==> config.mk <==
export PLATFORM = ihp-sg13g2
export DESIGN_NAME = if_fetch
export DESIGN_NICKNAME = d
export VERILOG_FILES = /design/src/rtl/cpu_pkg.sv /design/src/rtl/if_inst_buf.sv /design/src/rtl/if_fetch.sv
export SDC_FILE = /design/constraint.sdc
export NUM_CORES = 1
export LEC_CHECK = 0
export BUFFER_PORTS_ARGS = -buffer_cell sg13g2_buf_2
export CAP_MARGIN = 0
export CORE_MARGIN = 18
export CORE_UTILIZATION = 40
export CTS_CLUSTER_SIZE = 5
export DETAILED_ROUTE_END_ITERATION = 10
export REMOVE_ABC_BUFFERS = 1
export SETUP_SLACK_MARGIN = 0.02
export SLEW_MARGIN = 30
export SYNTH_ARGS = -nofsm -noshare
export SYNTH_HDL_FRONTEND = slang
export SYNTH_SLANG_ARGS = --single-unit
==> constraint.sdc <==
create_clock -name clk -period 1.3 [get_ports clk]
set_input_delay 0.13 -clock clk [delete_from_list [all_inputs] [get_ports clk]]
set_output_delay 0.13 -clock clk [all_outputs]
set_load 0.02 [all_outputs]
==> src/rtl/cpu_pkg.sv <==
// Shared CPU front-end definitions: boot/exception addresses, fetch FSM
// states and the payload held at the IF/ID boundary.
package cpu_pkg;

    localparam int unsigned XLEN = 32;

    localparam logic [XLEN-1:0] RESET_PC   = 32'hBFC0_0000;
    localparam logic [XLEN-1:0] EXC_VECTOR = 32'hBFC0_0380;

    typedef enum logic [1:0] {
        FS_REQ  = 2'd0,
        FS_WAIT = 2'd1,
        FS_HOLD = 2'd2,
        FS_DROP = 2'd3
    } fetch_state_e;

    typedef struct packed {
        logic [XLEN-1:0] pc;
        logic [XLEN-1:0] instr;
        logic            adel;
    } fetch_entry_t;

endpackage

==> src/rtl/if_inst_buf.sv <==
// Single-entry holding register for the fetched instruction presented to ID.
// Clear wins over load, load wins over consume.
module if_inst_buf
    import cpu_pkg::*;
(
    input  logic         clk,
    input  logic         rst,
    input  logic         load_i,
    input  logic         clear_i,
    input  logic         consume_i,
    input  fetch_entry_t entry_i,
    output logic         valid_o,
    output fetch_entry_t entry_o
);

    logic         valid_q, valid_d;
    fetch_entry_t entry_q, entry_d;

    always_comb begin
        valid_d = valid_q;
        entry_d = entry_q;
        if (clear_i) begin
            valid_d = 1'b0;
            entry_d = '0;
        end else if (load_i) begin
            valid_d = 1'b1;
            entry_d = entry_i;
        end else if (consume_i) begin
            valid_d = 1'b0;
        end
    end

    always_ff @(posedge clk) begin
        if (rst) begin
            valid_q <= 1'b0;
            entry_q <= '0;
        end else begin
            valid_q <= valid_d;
            entry_q <= entry_d;
        end
    end

    assign valid_o = valid_q;
    assign entry_o = entry_q;

endmodule

==> src/rtl/if_fetch.sv <==
// Instruction-fetch stage: owns the fetch PC, drives the SRAM-like
// instruction port and buffers one instruction for the IF/ID boundary.
module if_fetch #(
    parameter logic [cpu_pkg::XLEN-1:0] RESET_PC = cpu_pkg::RESET_PC
) (
    input  logic                     clk,
    input  logic                     rst,
    input  logic [cpu_pkg::XLEN-1:0] NPC,
    input  logic                     PCWr,
    input  logic                     PC_Flush,
    input  logic                     IF_Flush,
    output logic [cpu_pkg::XLEN-1:0] PC,
    output logic                     inst_req,
    output logic [cpu_pkg::XLEN-1:0] inst_addr,
    input  logic                     inst_addr_ok,
    input  logic                     inst_data_ok,
    input  logic [cpu_pkg::XLEN-1:0] inst_rdata,
    output logic                     IF_valid,
    output logic [cpu_pkg::XLEN-1:0] IF_PC,
    output logic [cpu_pkg::XLEN-1:0] IF_Instr,
    output logic                     IF_AdEL
);

    import cpu_pkg::*;

    fetch_state_e    state_q, state_d;
    logic [XLEN-1:0] pc_q, pc_d;
    logic [XLEN-1:0] redir_pc_q, redir_pc_d;
    logic            redir_valid_q, redir_valid_d;

    logic            aligned_c;
    logic            req_c;
    logic            buf_load, buf_clear, buf_consume;
    logic            buf_valid;
    fetch_entry_t    buf_in, buf_out;

    assign aligned_c = (pc_q[1:0] == 2'b00);
    assign req_c     = (state_q == FS_REQ) && aligned_c;

    // Next-state, PC and redirect bookkeeping
    always_comb begin
        state_d       = state_q;
        pc_d          = pc_q;
        redir_pc_d    = redir_pc_q;
        redir_valid_d = redir_valid_q;
        buf_load      = 1'b0;
        buf_clear     = 1'b0;
        buf_consume   = 1'b0;
        buf_in        = '{pc: pc_q, instr: '0, adel: 1'b0};

        if (IF_Flush) begin
            pc_d          = NPC;
            redir_valid_d = 1'b0;
            buf_clear     = 1'b0 | 1'b1;
            case (state_q)
                // A request accepted in the flush cycle still owes a data beat
                FS_REQ:           state_d = (req_c && inst_addr_ok) ? FS_DROP : FS_REQ;
                FS_WAIT, FS_DROP: state_d = inst_data_ok ? FS_REQ : FS_DROP;
                default:          state_d = FS_REQ;
            endcase
        end else begin
            case (state_q)
                FS_REQ: begin
                    if (!aligned_c) begin
                        buf_load    = 1'b1;
                        buf_in.adel = 1'b1;
                        state_d     = FS_HOLD;
                    end else if (inst_addr_ok) begin
                        state_d = FS_WAIT;
                    end
                end
                FS_WAIT: begin
                    if (inst_data_ok) begin
                        buf_load     = 1'b1;
                        buf_in.instr = inst_rdata;
                        state_d      = FS_HOLD;
                    end
                end
                FS_HOLD: begin
                    if (PCWr) begin
                        buf_consume   = 1'b1;
                        state_d       = FS_REQ;
                        pc_d          = redir_valid_q ? redir_pc_q : NPC;
                        redir_valid_d = 1'b0;
                    end
                end
                FS_DROP: begin
                    if (inst_data_ok) begin
                        state_d = FS_REQ;
                    end
                end
                default: state_d = FS_REQ;
            endcase

            // Branch resolved before its delay slot arrived: remember the target
            if (PC_Flush && PCWr && (state_q != FS_HOLD)) begin
                redir_pc_d    = NPC;
                redir_valid_d = 1'b1;
            end
        end
    end

    always_ff @(posedge clk) begin
        if (rst) begin
            state_q       <= FS_REQ;
            pc_q          <= RESET_PC;
            redir_pc_q    <= '0;
            redir_valid_q <= 1'b0;
        end else begin
            state_q       <= state_d;
            pc_q          <= pc_d;
            redir_pc_q    <= redir_pc_d;
            redir_valid_q <= redir_valid_d;
        end
    end

    if_inst_buf u_buf (
        .clk       (clk),
        .rst       (rst),
        .load_i    (buf_load),
        .clear_i   (buf_clear),
        .consume_i (buf_consume),
        .entry_i   (buf_in),
        .valid_o   (buf_valid),
        .entry_o   (buf_out)
    );

    assign PC        = pc_q;
    assign inst_req  = req_c;
    assign inst_addr = pc_q;
    assign IF_valid  = buf_valid;
    assign IF_PC     = buf_out.pc;
    assign IF_Instr  = buf_out.instr;
    assign IF_AdEL   = buf_out.adel;

endmodule
==> ihp-sg13g2_excerpts/config.mk <==
# Some lines of ihp-sg13g2/config.mk
# The design's config.mk overrides what is set with ?=.
export DONT_USE_CELLS += \
sg13g2_lgcp_1 \
sg13g2_sighold \
sg13g2_slgcp_1 \
sg13g2_dfrbp_2
export IO_PLACER_V ?= Metal2
export IO_PLACER_H ?= Metal3
export CORE_MARGIN ?= 17.5
export PLACE_DENSITY ?= 0.65
export MIN_ROUTING_LAYER    ?= Metal2
export MAX_ROUTING_LAYER    ?= Metal5
==> ihp-sg13g2_excerpts/tech.lef <==
# Some lines of ihp-sg13g2/lef/sg13g2_tech.lef
LAYER Metal1
  TYPE ROUTING ;
  DIRECTION HORIZONTAL ;
  PITCH 0.42 ;
  WIDTH 0.16 ;
END Metal1
LAYER Metal2
  TYPE ROUTING ;
  DIRECTION VERTICAL ;
  PITCH 0.48 ;
  WIDTH 0.20 ;
END Metal2
LAYER Metal3
  TYPE ROUTING ;
  DIRECTION HORIZONTAL ;
  PITCH 0.42 ;
  WIDTH 0.20 ;
END Metal3
LAYER Metal4
  TYPE ROUTING ;
  DIRECTION VERTICAL ;
  PITCH 0.48 ;
  WIDTH 0.20 ;
END Metal4
LAYER Metal5
  TYPE ROUTING ;
  DIRECTION HORIZONTAL ;
  PITCH 0.42 ;
  WIDTH 0.20 ;
END Metal5
# Some lines of ihp-sg13g2/lef/sg13g2_stdcell.lef
SITE CoreSite
  CLASS CORE ;
  SIZE 0.48 BY 3.78 ;
END CoreSite
==> ihp-sg13g2_excerpts/setRC.tcl <==
# Some lines of ihp-sg13g2/setRC.tcl
# kohm/um and pF/um, for estimates until the routed wires are extracted.
set_layer_rc -layer Metal2 -resistance 2.53519E-03 -capacitance 1.69121E-04
set_layer_rc -layer Metal3 -resistance 1.54329E-03 -capacitance 1.82832E-04
set_layer_rc -layer Metal4 -resistance 6.31424E-04 -capacitance 1.66454E-04
set_layer_rc -layer Metal5 -resistance 6.84051E-04 -capacitance 8.57431E-05
set_wire_rc -signal -resistance 2.07259E-03 -capacitance 1.73072E-04
set_wire_rc -clock -resistance 2.48603E-03 -capacitance 1.44812E-04
==> ihp-sg13g2_excerpts/cells.lib <==
/* Parts of the Liberty data used for synthesis and timing (excerpt, values as in the source). It
   holds, for a selection of cell families, the type with the most instances after synthesis of the
   first run. Some cells of the worst setup path after layout of the first run are included. Delay
   tables are given for some arcs of that path, cut to the rows and columns near its slews and
   loads. Where several tables fit an arc's edges, the slowest sets its delay; tables that set no
   delay on this path are left out. The other tables are samples, cut to their first index points.
   Other cells, attributes and tables are omitted. */
/* ihp-sg13g2/lib/sg13g2_stdcell_typ_1p20V_25C.lib */
library (sg13g2_stdcell_typ_1p20V_25C) {
  delay_model : table_lookup;
  capacitive_load_unit (1,pf);
  leakage_power_unit : "1pW";
  time_unit : "1ns";
  voltage_unit : "1V";
  nom_temperature : 25;
  nom_voltage : 1.2;
  operating_conditions (sg13g2_stdcell_typ_1p20V_25C) {
    process : 1;
    temperature : 25;
    voltage : 1.2;
  }
  power_lut_template (POWER_7x7ds1) {
    variable_1 : input_transition_time;
    variable_2 : total_output_net_capacitance;
  }
  lu_table_template (TIMING_DELAY_7x7ds1) {
    variable_1 : input_net_transition;
    variable_2 : total_output_net_capacitance;
  }
  power_lut_template (passive_POWER_7x1ds1) {
    variable_1 : input_transition_time;
  }
  cell (sg13g2_a21oi_1) {
    area : 9.072;
    cell_leakage_power : 114.477;
    pin (Y) {
      direction : "output";
      function : "!((A1*A2)+B1)";
      max_capacitance : 0.3;
    }
    pin (A1) {
      direction : "input";
      capacitance : 0.00301392;
    }
    pin (A2) {
      direction : "input";
      capacitance : 0.00304949;
    }
    pin (B1) {
      direction : "input";
      capacitance : 0.00287829;
    }
  }
  cell (sg13g2_a221oi_1) {
    area : 14.5152;
    pin (Y) {
      direction : "output";
      function : "!((A1*A2)+(B1*B2)+C1)";
      max_capacitance : 0.3;
      timing () {
        related_pin : "C1";
        timing_sense : negative_unate;
        timing_type : combinational;
        when : "(!A1 * !A2 * B1 * !B2)";
        cell_rise (TIMING_DELAY_7x7ds1) {
          index_1 ("0.0186, 0.0966");
          index_2 ("0.001, 0.0234");
          values ( \
            "0.0608354, 0.227885", \
            "0.0892334, 0.26018" \
          );
        }
      }
    }
    pin (A1) {
      direction : "input";
      capacitance : 0.00296655;
    }
    pin (A2) {
      direction : "input";
      capacitance : 0.00300247;
    }
    pin (B1) {
      direction : "input";
      capacitance : 0.00292453;
    }
    pin (B2) {
      direction : "input";
      capacitance : 0.00302059;
    }
    pin (C1) {
      direction : "input";
      capacitance : 0.0028559;
    }
  }
  cell (sg13g2_buf_1) {
    area : 7.2576;
    cell_leakage_power : 110.317;
    pin (X) {
      direction : "output";
      function : "A";
      max_capacitance : 0.3;
    }
    pin (A) {
      direction : "input";
      capacitance : 0.00226339;
    }
  }
  cell (sg13g2_buf_2) {
    area : 9.072;
    pin (X) {
      direction : "output";
      function : "A";
      max_capacitance : 0.6;
      timing () {
        related_pin : "A";
        timing_sense : positive_unate;
        timing_type : combinational;
        cell_fall (TIMING_DELAY_7x7ds1) {
          index_1 ("0.0186, 0.0966");
          index_2 ("0.001, 0.0468, 0.078");
          values ( \
            "0.0610477, 0.122568, 0.157706", \
            "0.0973287, 0.160149, 0.195372" \
          );
        }
      }
    }
    pin (A) {
      direction : "input";
      capacitance : 0.00261926;
    }
  }
  cell (sg13g2_dfrbpq_1) {
    area : 48.9888;
    cell_leakage_power : 510.516;
    pin (Q) {
      direction : "output";
      function : "IQ";
      max_capacitance : 0.3;
    }
    pin (CLK) {
      direction : "input";
      capacitance : 0.00276968;
      internal_power () {
        rise_power (passive_POWER_7x1ds1) {
          index_1 ("0.0186, 0.0966");
          values ( \
            "0.0110468, 0.0106605" \
          );
        }
      }
    }
    pin (D) {
      direction : "input";
      capacitance : 0.00141962;
    }
    pin (RESET_B) {
      direction : "input";
      capacitance : 0.00508666;
    }
    ff (IQ,IQN) {
      clear : "RESET_B'";
      clocked_on : "CLK";
      next_state : "D";
    }
  }
  cell (sg13g2_dlygate4sd3_1) {
    area : 16.3296;
    pin (X) {
      direction : "output";
      function : "A";
      max_capacitance : 0.3;
      timing () {
        related_pin : "A";
        timing_sense : positive_unate;
        timing_type : combinational;
        cell_rise (TIMING_DELAY_7x7ds1) {
          index_1 ("0.0966, 0.174");
          index_2 ("0.001, 0.0234, 0.039");
          values ( \
            "0.385669, 0.463611, 0.508373", \
            "0.415674, 0.493533, 0.53849" \
          );
        }
        cell_fall (TIMING_DELAY_7x7ds1) {
          index_1 ("0.0186, 0.0966");
          index_2 ("0.001, 0.0234");
          values ( \
            "0.35893, 0.437052", \
            "0.402075, 0.480173" \
          );
        }
      }
    }
    pin (A) {
      direction : "input";
      capacitance : 0.00150175;
    }
  }
  cell (sg13g2_nand2_1) {
    area : 7.2576;
    cell_leakage_power : 81.2456;
    pin (Y) {
      direction : "output";
      function : "!(A*B)";
      max_capacitance : 0.3;
      internal_power () {
        related_pin : "B";
        rise_power (POWER_7x7ds1) {
          index_1 ("0.0186, 0.0966, 0.174");
          index_2 ("0.001, 0.0234, 0.039");
          values ( \
            "0.00191815, 0.00206323, 0.00203896", \
            "0.00176814, 0.00192937, 0.00193448", \
            "0.00188254, 0.00186873, 0.00190522" \
          );
        }
      }
    }
    pin (A) {
      direction : "input";
      capacitance : 0.00288593;
    }
    pin (B) {
      direction : "input";
      capacitance : 0.00297812;
    }
  }
  cell (sg13g2_nor2_1) {
    area : 7.2576;
    cell_leakage_power : 82.9235;
    pin (Y) {
      direction : "output";
      function : "!(A+B)";
      max_capacitance : 0.3;
    }
    pin (A) {
      direction : "input";
      capacitance : 0.00304068;
    }
    pin (B) {
      direction : "input";
      capacitance : 0.00291906;
    }
  }
  cell (sg13g2_or2_1) {
    area : 9.072;
    pin (X) {
      direction : "output";
      function : "(A+B)";
      max_capacitance : 0.3;
      timing () {
        related_pin : "B";
        timing_sense : positive_unate;
        timing_type : combinational;
        cell_fall (TIMING_DELAY_7x7ds1) {
          index_1 ("0.0186, 0.0966, 0.174");
          index_2 ("0.0234, 0.039, 0.0648");
          values ( \
            "0.150795, 0.186651, 0.244755", \
            "0.183621, 0.219802, 0.277703", \
            "0.207804, 0.244218, 0.302437" \
          );
        }
      }
    }
    pin (A) {
      direction : "input";
      capacitance : 0.00246875;
    }
    pin (B) {
      direction : "input";
      capacitance : 0.00229712;
    }
  }
}
# == Cells and area after synthesis of the first run, for the excerpt's cell types ==
# synth_cell_usage
lib_cell,n,total_area_um2
dfrbpq_1,133,6515.5
nand2_1,133,965.3
buf_1,79,573.4
a21oi_1,69,626.0
nor2_1,51,370.1
buf_2,17,154.2
or2_1,11,99.8
a221oi_1,2,29.0
other types (19),161,2175.5
total,656,11508.7

# == Cell delays on the worst setup path of the routed design of the first run ==
# Loads are pin plus wire capacitance. Wire resistance can move a delay away from a plain table lookup.
# layout_path_start
kind,input port to flip-flop
input_arrival_ns,0.1300
# layout_arcs
lib_cell,arc,edge_in_out,wire_delay_in_ns,in_slew_ns,fanout,load_pF,arc_delay_ns
dlygate4sd3_1,A->X,fall->fall,0.0000,0.0001,1,0.0060,0.3660
buf_2,A->X,fall->fall,0.0001,0.0450,5,0.0428,0.1284
or2_1,B->X,fall->fall,0.0024,0.0785,4,0.0244,0.1780
buf_2,A->X,fall->fall,0.0002,0.0880,8,0.0534,0.1629
a221oi_1,C1->Y,fall->rise,0.0006,0.0910,1,0.0050,0.1174
dlygate4sd3_1,A->X,rise->rise,0.0000,0.1295,1,0.0034,0.4066
# layout_path_end
t_arrival_ns,1.4928
required_time_ns,1.5495
slack_ns,0.0567

==> results of run 1 <==
[through the flow]
stage	worst slack (ns)	utilization	instance area (um^2)
floorplan	-0.198	-	11400
global placement	0.122	0.493	13800
detailed placement	0.0797	0.493	13800
CTS	0.0440	0.586	16500
global route	0.0209	0.588	16500
finish	0.0567	0.588	16500
[cell families (layout without fill, tap and decap cells)]
family	Yosys count	in the layout	share of synthesized area
AO/OA/AOI/OAI	105	105	0.0941
buffers and inverters	111	393	0.0911
flip-flops	133	133	0.566
multiplexers	41	41	0.0646
other	1	133	0.000631
AND/OR/NAND/NOR	265	265	0.183
[layout by cell type (no fill, tap or decap), types with 2 or more instances in the layout]
master / Yosys / routed
dfrbpq_1: 133 / 132
buf_1: 79 / 48
buf_8: 9 / 37
tiehi: 1 / 133
mux2_1: 41 / 41
nor2_1: 51 / 50
nor2_2: 1 / 2
a21o_1: 33 / 33
or2_1: 11 / 11
inv_1: 1 / 6
and2_1: 32 / 32
buf_16: 1 / 16
a221oi_1: 2 / 2
nand2b_1: 3 / 3
dlygate4sd3_1: 0 / 67
buf_4: 4 / 6
nor2b_1: 2 / 2
a21oi_1: 69 / 69
nand3_1: 2 / 2
buf_2: 17 / 213
nand2_1: 133 / 133
or3_1: 3 / 2
nor3_1: 23 / 23
[power by group]
part | switching, mW | total (mW) | internal [mW]
logic | 0.519 | 0.977 | 0.458
clock network | 1.50 | 5.15 | 3.65
registers | 0.0808 | 5.80 | 5.72
[state kept, by name (all words and copies together) (netlist names)]
signal         flops
PC                32
redir_valid_q      1
u_buf.valid_o      1
redir_pc_q        32
state_q            2
u_buf.entry_o     65
[worst min path at each step]
| stage | to | cells past startpoint | slack (ns) |
|---|---|---|---|
| finish | state_q[0] | 3 | 0.05 |
| global route | state_q[0] | 3 | 0.03 |
| CTS | state_q[0] | 3 | 0.02 |
| detailed placement | u_buf.entry_o[0] | 2 | 0.29 |
| global placement | redir_pc_q[13] | 2 | 0.29 |
| floorplan | redir_pc_q[0] | 1 | 0.18 |
[routing by layer]
| metal | up-vias | GRT usage | part of all wire |
|---|---|---|---|
| Metal1 | 2886 | - | - |
| Metal2 | 2339 | 0.198 | 0.54 |
| Metal3 | 40 | 0.132 | 0.45 |
| Metal4 | 2 | 0.00264 | 0.011 |
| Metal5 | - | 0 | 0.00019 |
[repair_timing]
action | CTS | global route
endpoints found under the hold margin | 66 | 0
hold buffers | 67 | 0
resized for setup | 0 | 6
setup buffers | 0 | 2
endpoints found under the setup margin | 0 | 39
[layout make-up]
| cell class | instances | area, um^2 |
|---|---|---|
| Clock buffer | 49 | 1500 |
| Clock inverter | 5 | 27.2 |
| Fill cell | 1461 | 11600 |
| Inverter | 1 | 5.44 |
| Multi-Input combinational cell | 411 | 3940 |
| Sequential cell | 133 | 6520 |
| Tie cell | 133 | 965 |
| Timing Repair Buffer | 338 | 3560 |
[worst max-delay path, cell delays in order]
cell	delay, ns
dlygate4sd3_1	0.37
buf_2	0.13
or2_1	0.18
buf_2	0.16
a221oi_1	0.12
dlygate4sd3_1	0.41
==> summary.md, run 1 <==
| Metric | Value |
|---|---|
| Failing checks | max-fanout violations |
| Hold Crit Start | inst_data_ok |
| Reg2Reg Launch Point | state_q[0] |
| Area of the core | 28100 um^2 |
| Share of post-route cells with drive strength above 1 | 0.261 |
| CTS buffer count | roughly 50 |
| Capturing point of the worst reg2reg path | u_buf.entry_o[55] |
| Global-route wire length before repair | roughly 39 mm |
| CP startpoint kind | input port |
| Sequential share of the synthesized area | 0.566 |
| CTS Root Cell | buf_8 |
| Synthesized area per cell | 17.5 um^2 |
| CP endpoint | redir_valid_q |
| Fin. max-slew vios | 0 |
| Routed Wire Length | 26.2 mm |
| Critical path origin | rst |
| Clk slew on worst S/H paths | 0.03 ns |
| Die area | 42300 um^2 |
| Setup TNS Final | 0 ns |
| Die Wd | 206 um |
| Fmax | 804 MHz |
| Hold Fails Final Rpt | 0 |
| Initial antenna violation count | 0 |
| CTS tree | built |
| Final total power | approximately 12 mW |
| Worst Max-Slew Pin Slew | 0.247 ns |
| # IOs | 202 |
| DIE HEIGHT | around 210 um |
| Final Wtd Congestion | around 0.56 |
| Headroom to the max-slew limit | 0.901 |
| Final Cycle Share | 0.956 |
| GRT Total Usage | 0.0814 |
| Number of tapcells | 0 |
| Hold Path Class | in2reg |
| Static Leak | 852 nW |
| Clk buf depth | 3 |
| Row Count | 44 |
| Worst EP required | 1.55 ns |
| Vias in the first global route | around 5500 |
| DR WL Metal3 | around 12 mm |
| Residual DRC | 0 |
| Cell taking the most area after synthesis | dfrbpq_1 |
| Post-synthesis register bit count | 133 |
| Post-Syn Area | 11500 um^2 |
| Setup crit end kind | flop |
| DR vias/cell | 4.92 |
| Htree depth | 5 |
| Post-synth top cells | dfrbpq_1 (133), nand2_1 (133), buf_1 (79) |
| Critical path class | in2reg |
| Synth top area share | 0.566 |
| Hpwl dp | 19.1 mm |
| Data arrival, critical path | 1.49 ns |
| Pre-Repair DR Iteration Count | 4 |
| WL/cell | 24.5 um |
| GRT overflow | 0 |
| Wl on Metal2 | approximately 14 mm |
| Maximum VDD drop | ~10000 uV |
| Cells on worst reg2reg path | 7 |
| DR WL Metal4 | between 200 and 300 um |
| Max FO, Critical Path | 8 |
| Synth Flop Type | dfrbpq_1 |
| Max-fanout violation count | 1 |
| Power density over the cells | 722 nW/um^2 |
| Max Cap Viol | 0 |
| Antenna cells | 0 |
| Worst skew pair latency | approximately 0.37 ns |
| Nets | 1138 |
| Tmin final | 1.24 ns |
| Non-filler instance count after layout | 1070 |
| Syn. warnings | 1 |
| Largest cells by area after synthesis | dfrbpq_1 (57%), nand2_1 (8.4%), mux2_1 (6.5%), a21oi_1 (5.4%), buf_1 (5.0%) |
| First DRT Iteration DRCs | 199 |
| Via count | 5267 |
| Placed instance count | 947 |
| Largest net degree at the start of global routing | 17 |
| WHS | 0.0488 ns |
| Reg-to-reg slack, setup | roughly 0.12 ns |
| Cells after Synth | 656 |
| Sink Count | 133 |
| Status | finished with violations |
| Library cells used by synthesis | 27 |
| Clk_skew | 0.00470 ns |
| Starting Density | 0.410 |
| PortBufs | 201 |
| Routed Antenna Nets | 0 |
| Synth-to-Final Area Change | 43.5% |
| Final setup violating endpoints | 0 |
| RSZ-0062 raised after global routing | false |
(Power assumes the default switching activity.)
==> run 2, diff against run 1 <==
--- a/config.mk
+++ b/config.mk
@@ -11,6 +11,7 @@
 export CORE_UTILIZATION = 40
 export CTS_CLUSTER_SIZE = 5
 export DETAILED_ROUTE_END_ITERATION = 10
+export PLACE_DENSITY = 0.67
 export REMOVE_ABC_BUFFERS = 1
 export SETUP_SLACK_MARGIN = 0.02
 export SLEW_MARGIN = 30
==> constraint.sdc (replaced) <==
create_clock -name clk -period 1 [get_ports clk]
set_input_delay 0.1 -clock clk [delete_from_list [all_inputs] [get_ports clk]]
set_output_delay 0.1 -clock clk [all_outputs]
set_load 0.02 [all_outputs]
==> run 2 against run 1 <==
The run ends with max-fanout violations, negative setup slack unresolved. Count of clock-buffer cells in the layout unchanged. Critical path type is now reg2reg. Flip-flop and latch count is the same. Sequential share of layout area decreased by 5.2 points. Non-clock buffer count rose by 48. Routed wire length rose by 8.4%. Register-to-register slack worse by 0.18 ns. Total power increased by 35%. Core utilization increased by 9.0 points. Setup slack worse by 0.12 ns. Global-route usage is 0.53 points higher.
==> summary.md, run 2 (same netlist as run 1, synthesis figures left out) <==
| Metric | Value |
|---|---|
| Starting Density | 0.410 (unchanged) |
| Commonest non-fill, non-tap cell in the layout | buf_2 |
| Setup TNS Final | -2.31 ns (-2.31 ns) |
| Clk slew on worst S/H paths | 0.03 ns (about the same) |
| Max FO, Critical Path | 8 (unchanged) |
| Status | finished with violations |
| Hold Path Class | in2reg |
| Commonest non-fill, non-tap cells in the layout | buf_2 (207), tiehi (133), dfrbpq_1 (131) |
| Largest net degree at the start of global routing | 17 (unchanged) |
| Worst Max-Slew Pin Slew | 0.247 ns (-0.000578 ns) |
| GRT Total Usage | 0.0867 (+0.00529) |
| DIE HEIGHT | 206 um (unchanged) |
| Number of tapcells | 0 (unchanged) |
| Max Cap Viol | 0 (unchanged) |
| Power density over the cells | 848 nW/um^2 (+18%) |
| WL/cell | 25.4 um (+3.7%) |
| Row Count | 44 (unchanged) |
| Via count | 5506 (+4.5%) |
| Final Cycle Share | 1.06 |
| # IOs | 202 (unchanged) |
| Nets | 1186 (+4.2%) |
| Share of post-route cells with drive strength above 1 | 0.472 (+0.212) |
| Htree depth | 5 (unchanged) |
| Synth-to-Final Area Change | 65.4% |
| Multi-input logic area | 4820 um^2 (+22%) |
| Die Wd | 206 um (unchanged) |
| Non-filler instance count after layout | 1118 (+4.5%) |
| Data arrival, critical path | 1.33 ns (-0.16 ns) |
| Sink Count | 133 (unchanged) |
| Vias in the first global route | 5821 (+5.2%) |
| Hpwl dp | 19.6 mm (+2.5%) |
| PnR worst setup slack | -0.0607 ns (-0.117 ns) |
| Max FFs per register | 65 (unchanged) |
| Routed Wire Length | 28.4 mm (+8.4%) |
| Layout fillers | 1264 (-13%) |
| PortBufs | 201 (unchanged) |
| RSZ-0062 raised after global routing | true |
| Clk_skew | 0.0254 ns (+0.0207 ns) |
| Worst skew pair latency | 0.38 ns (about the same) |
| Clk buf depth | 3 (unchanged) |
| Final setup violating endpoints | 91 (+91) |
| First DRT Iteration DRCs | 187 (-6.0%) |
| Fin. max-slew vios | 0 (unchanged) |
| CTS Root Cell | buf_8 |
| Final Wtd Congestion | 0.555 (-1.4%) |
| Die area | 42300 um^2 (unchanged) |
| Critical path class | reg2reg |
| Static Leak | 764 nW (-10%) |
| Sequential Area | 6520 um^2 (about the same) |
| Fmax | around 940 MHz |
| Maximum VDD drop | 16000 uV (+53%) |
| Residual DRC | 0 (unchanged) |
| Max-fanout violation count | 1 (unchanged) |
| WHS | 0.0507 ns (+0.00189 ns) |
| Tmin final | 1.06 ns |
| Global-route wire length before repair | 41.7 mm (+7.0%) |
| Initial antenna violation count | 0 (unchanged) |
| Antenna cells | 0 (unchanged) |
| Pre-Repair DR Iteration Count | 4 (unchanged) |
| Worst EP required | 1.27 ns (-0.28 ns) |
| CTS buffer count | 49 (unchanged) |
| Headroom to the max-slew limit | 0.902 (about the same) |
| CP startpoint kind | flop |
| CTS tree | built |
| Area of the core | 28100 um^2 (unchanged) |
| GRT overflow | 0 (unchanged) |
| Placed instance count | 965 (+1.9%) |
| Hold Fails Final Rpt | 0 (unchanged) |
| Failing checks | max-fanout violations, negative setup slack |
| Final total power | 16.2 mW (+35%) |
| DR vias/cell | 4.92 (about the same) |
| Routed Antenna Nets | 0 (unchanged) |
| Setup crit end kind | flop |
## run 2: cell types whose count changed in the layout (fill, tap and decap cells not counted), moves of 42 or more
| cell | change |
|---|---|
| a21oi_1 | -54 |
| a21oi_2 | +54 |
| buf_8 | +45 |
| nand2_1 | -75 |
| nand2_2 | +75 |
| nor2_1 | -42 |
| nor2_2 | +42 |
## run 2: area by class of cell
| type | instances | area share |
|---|---|---|
| inverter | 1 | 0.000286 |
| timing repair buffer | 386 | 0.273 |
| multi-input combinational | 411 | 0.253 |
| sequential | 133 | 0.342 |
| clock buffer | 49 | 0.0790 |
| clock inverter | 5 | 0.00143 |
| tie | 133 | 0.0507 |
## run 2: power breakdown
group	switching, mW	internal [mW]	total (mW)
Combinational	0.864	1.02	1.88
Sequential	0.116	7.43	7.55
Clock	1.97	4.75	6.72
Total	2.95	13.2	16.2
## run 2: metrics by stage
step           utilization  cell area [um^2]  setup slack, ns
4_1_cts              0.638             17900          -0.0540
3_5_place_dp         0.514             14500          -0.0647
5_1_grt              0.677             19000           -0.181
6_report             0.677             19000          -0.0607
2_1_floorplan            -             11400           -0.498
3_3_place_gp         0.514             14500          -0.0258
## run 2: final timing paths
check / to / start / cells past startpoint / slack, ns
hold reg to reg: u_buf.entry_o[58] / u_buf.entry_o[58] / 2 / 0.29
setup reg to reg: PC[27] / state_q[1] / 6 / -0.06
setup / recovery: PC[27] / state_q[1] / 6 / -0.06
hold / removal: state_q[0] / inst_addr_ok / 4 / 0.05
## run 2: worst max-delay path: stages, from the launching register on
cell      delay (ns)
dfrbpq_2        0.19
nor2b_2         0.15
a21o_2          0.17
buf_8           0.11
buf_1           0.08
mux2_1          0.15
or2_1           0.10
## run 2: routing by layer
metal | up-vias | part of all wire | track usage | routed length (um)
Metal4 | 0 | 0.018 | 0.00337 | 500
Metal2 | 2441 | 0.55 | 0.213 | 15500
Metal5 | - | 0 | 0 | 0
Metal3 | 75 | 0.44 | 0.139 | 12400
Metal1 | 2990 | - | - | -
## run 2: timing repair
item,in CTS,in global routing
setup endpoints to repair,111,132
pin swaps,59,70
setup buffers,16,18
hold buffers,66,0
gates resized for setup,106,165
endpoints found under the hold margin,66,0
==> run 3, diff against run 2 <==
--- a/config.mk
+++ b/config.mk
@@ -7,7 +7,7 @@
 export LEC_CHECK = 0
 export BUFFER_PORTS_ARGS = -buffer_cell sg13g2_buf_2
 export CAP_MARGIN = 0
-export CORE_MARGIN = 18
+export CORE_ASPECT_RATIO = 1.1
 export CORE_UTILIZATION = 40
 export CTS_CLUSTER_SIZE = 5
 export DETAILED_ROUTE_END_ITERATION = 10
==> run 3 against run 2 <==
The flow still finishes with violations (max-fanout violations, negative setup slack). Count of clock-buffer cells in the layout did not move. Combinational power down 3%. Flip-flop and latch count is the same. Via count decreased by 1.8%. Maximum frequency fell by 2.8%. Highest routed layer unchanged.
==> summary.md, run 3 (same netlist as run 1, synthesis figures left out) <==
| Metric | Value |
|---|---|
| CTS buffer count | 49 (unchanged) |
| Commonest non-fill, non-tap cell in the layout | buf_2 |
| Hold Path Class | in2reg |
| Hpwl dp | 19.5 mm (about the same) |
| Power density over the cells | 849 nW/um^2 (about the same) |
| Htree depth | 5 (unchanged) |
| Critical path class | reg2reg |
| Max Cap Viol | 0 (unchanged) |
| Pre-Repair DR Iteration Count | 4 (unchanged) |
| Tmin final | 1.09 ns (+0.0302 ns) |
| Multi-input logic area | 4790 um^2 (-0.68%) |
| Data arrival, critical path | 1.34 ns (about the same) |
| CP startpoint kind | flop |
| Commonest non-fill, non-tap cells in the layout | buf_2 (222), tiehi (133), dfrbpq_1 (132) |
| Initial antenna violation count | 0 (unchanged) |
| Static Leak | 763 nW (-0.17%) |
| Row Count | 46 (+4.5%) |
| GRT overflow | 0 (unchanged) |
| Finished Core Util | 0.674 (-0.00300) |
| Share of post-route cells with drive strength above 1 | 0.474 (+0.00127) |
| Number of tapcells | 0 (unchanged) |
| WL/cell | 24.8 um (-2.2%) |
| DR WL Metal4 | 175 um (-65%) |
| Largest net degree at the start of global routing | 17 (unchanged) |
| Clk slew on worst S/H paths | 0.02 ns (about the same) |
| Worst Max-Slew Pin Slew | 0.224 ns (-0.0225 ns) |
| DR vias/cell | 4.85 (-1.5%) |
| Final setup violating endpoints | 92 (+1.1%) |
| Synth-to-Final Area Change | 64.3% |
| Routed Wire Length | 27.7 mm (-2.5%) |
| First DRT Iteration DRCs | 150 (-20%) |
| Setup crit end kind | flop |
| Non-filler instance count after layout | 1115 (-0.27%) |
| Status | finished with violations |
| Vias in the first global route | 5841 (+0.34%) |
| WHS | 0.0313 ns (-0.0195 ns) |
| Die Wd | 197 um (-4.3%) |
| Fmax | 917 MHz (-2.8%) |
| Residual DRC | 0 (unchanged) |
| Sequential Area | 6520 um^2 (about the same) |
| Via count | 5407 (-1.8%) |
| Layout fillers | 1273 (+0.71%) |
| Final Wtd Congestion | 0.553 (-0.45%) |
| PortBufs | 201 (unchanged) |
| Area of the core | 28000 um^2 (-0.21%) |
| Maximum VDD drop | 41800 uV (+160%) |
| RSZ-0062 raised after global routing | true |
| Worst EP required | 1.25 ns (-0.02 ns) |
| Sink Count | 133 (unchanged) |
| PnR worst setup slack | -0.0909 ns (-0.0302 ns) |
| CTS tree | built |
| GRT Total Usage | 0.0861 (-0.000580) |
| Routed Antenna Nets | 0 (unchanged) |
| Global-route wire length before repair | 41.2 mm (-1.0%) |
| Die area | 41900 um^2 (-0.94%) |
| Fin. max-slew vios | 0 (unchanged) |
| DIE HEIGHT | 213 um (+3.5%) |
| Worst skew pair latency | 0.37 ns (about the same) |
| Wl on Metal2 | 16.0 mm (+3.0%) |
| Max-fanout violation count | 1 (unchanged) |
| DR WL Metal3 | 11.5 mm (-6.9%) |
| Nets | 1183 (-0.25%) |
| Headroom to the max-slew limit | 0.911 (+0.00899) |
| Final total power | 16.0 mW (-0.63%) |
| Placed instance count | 963 (-0.21%) |
| Clk buf depth | 3 (unchanged) |
| Antenna cells | 0 (unchanged) |
| Max FFs per register | 65 (unchanged) |
| Final Cycle Share | 1.09 (+0.0302) |
| Failing checks | max-fanout violations, negative setup slack |
| CTS Root Cell | buf_8 |
| CP cell instances | buf_2, buf_1, nor2_2, and3_2, nor2_2, buf_2, buf_8, a21o_1 |
| Hold Fails Final Rpt | 0 (unchanged) |
| Cell at the slowest stage of the critical path | dfrbpq_1 |
| Largest stage delay, worst path | 0.18 ns (about the same) |
| Max FO, Critical Path | 8 (unchanged) |
| Max Used Layer | Metal4 |
| Starting Density | 0.410 (+0.000848) |
| Clk_skew | 0.00630 ns (-0.0191 ns) |
| # IOs | 202 (unchanged) |
[run 3: path summary, 6_finish.rpt]
check,start,end,slack [ns],depth (start not counted)
worst max-delay path,state_q[1],u_buf.entry_o[31],-0.09,8
worst min-delay path,inst_data_ok,u_buf.entry_o[0],0.03,4
worst max register to register,state_q[1],u_buf.entry_o[31],-0.09,8
worst min register to register,redir_pc_q[1],redir_pc_q[1],0.29,2
[run 3: critical path: cells and delay by family, from the launching register on]
kind,cells,cell delay [ns]
AO/OA/AOI/OAI,1,0.12
AND/OR/NAND/NOR,3,0.33
buffers and inverters,4,0.35
flip-flops,1,0.18
[run 3: repair_timing]
action                                  4_1_cts  5_1_grt
endpoints found under the setup margin       94      132
endpoints found under the hold margin        67        0
pin swaps                                   100       88
setup buffers                                22       11
hold buffers                                 66        0
gates cloned                                  0        0
gates resized for setup                     142      134
[run 3: routing by layer]
layer   global-route usage  up-vias
Metal1                   -     2998
Metal2               0.220     2374
Metal3               0.133       35
Metal4            0.000853        0
Metal5                   0        -
[run 3: area by class of cell]
cell class,count,share of cell area
sequential,133,0.345
timing repair buffer,383,0.270
multi-input combinational,411,0.253
clock buffer,49,0.0795
tie,133,0.0510
clock inverter,5,0.00144
inverter,1,0.000288
[run 3: power breakdown]
group          switching, mW  internal, mW
sequential             0.111          7.43
combinational          0.850         0.981
clock                   1.93          4.75
total                   2.89          13.2
[run 3: stage by stage]
step / area (um^2) / worst slack [ns] / setup TNS, ns
finish: 18900 / -0.0909 / -4.53
global route: 18900 / -0.160 / -11.36
floorplan: 11400 / -0.498 / -47.74
global placement: 14400 / -0.0282 / -0.344
CTS: 18100 / -0.0960 / -2.64
detailed placement: 14400 / -0.0787 / -1.89
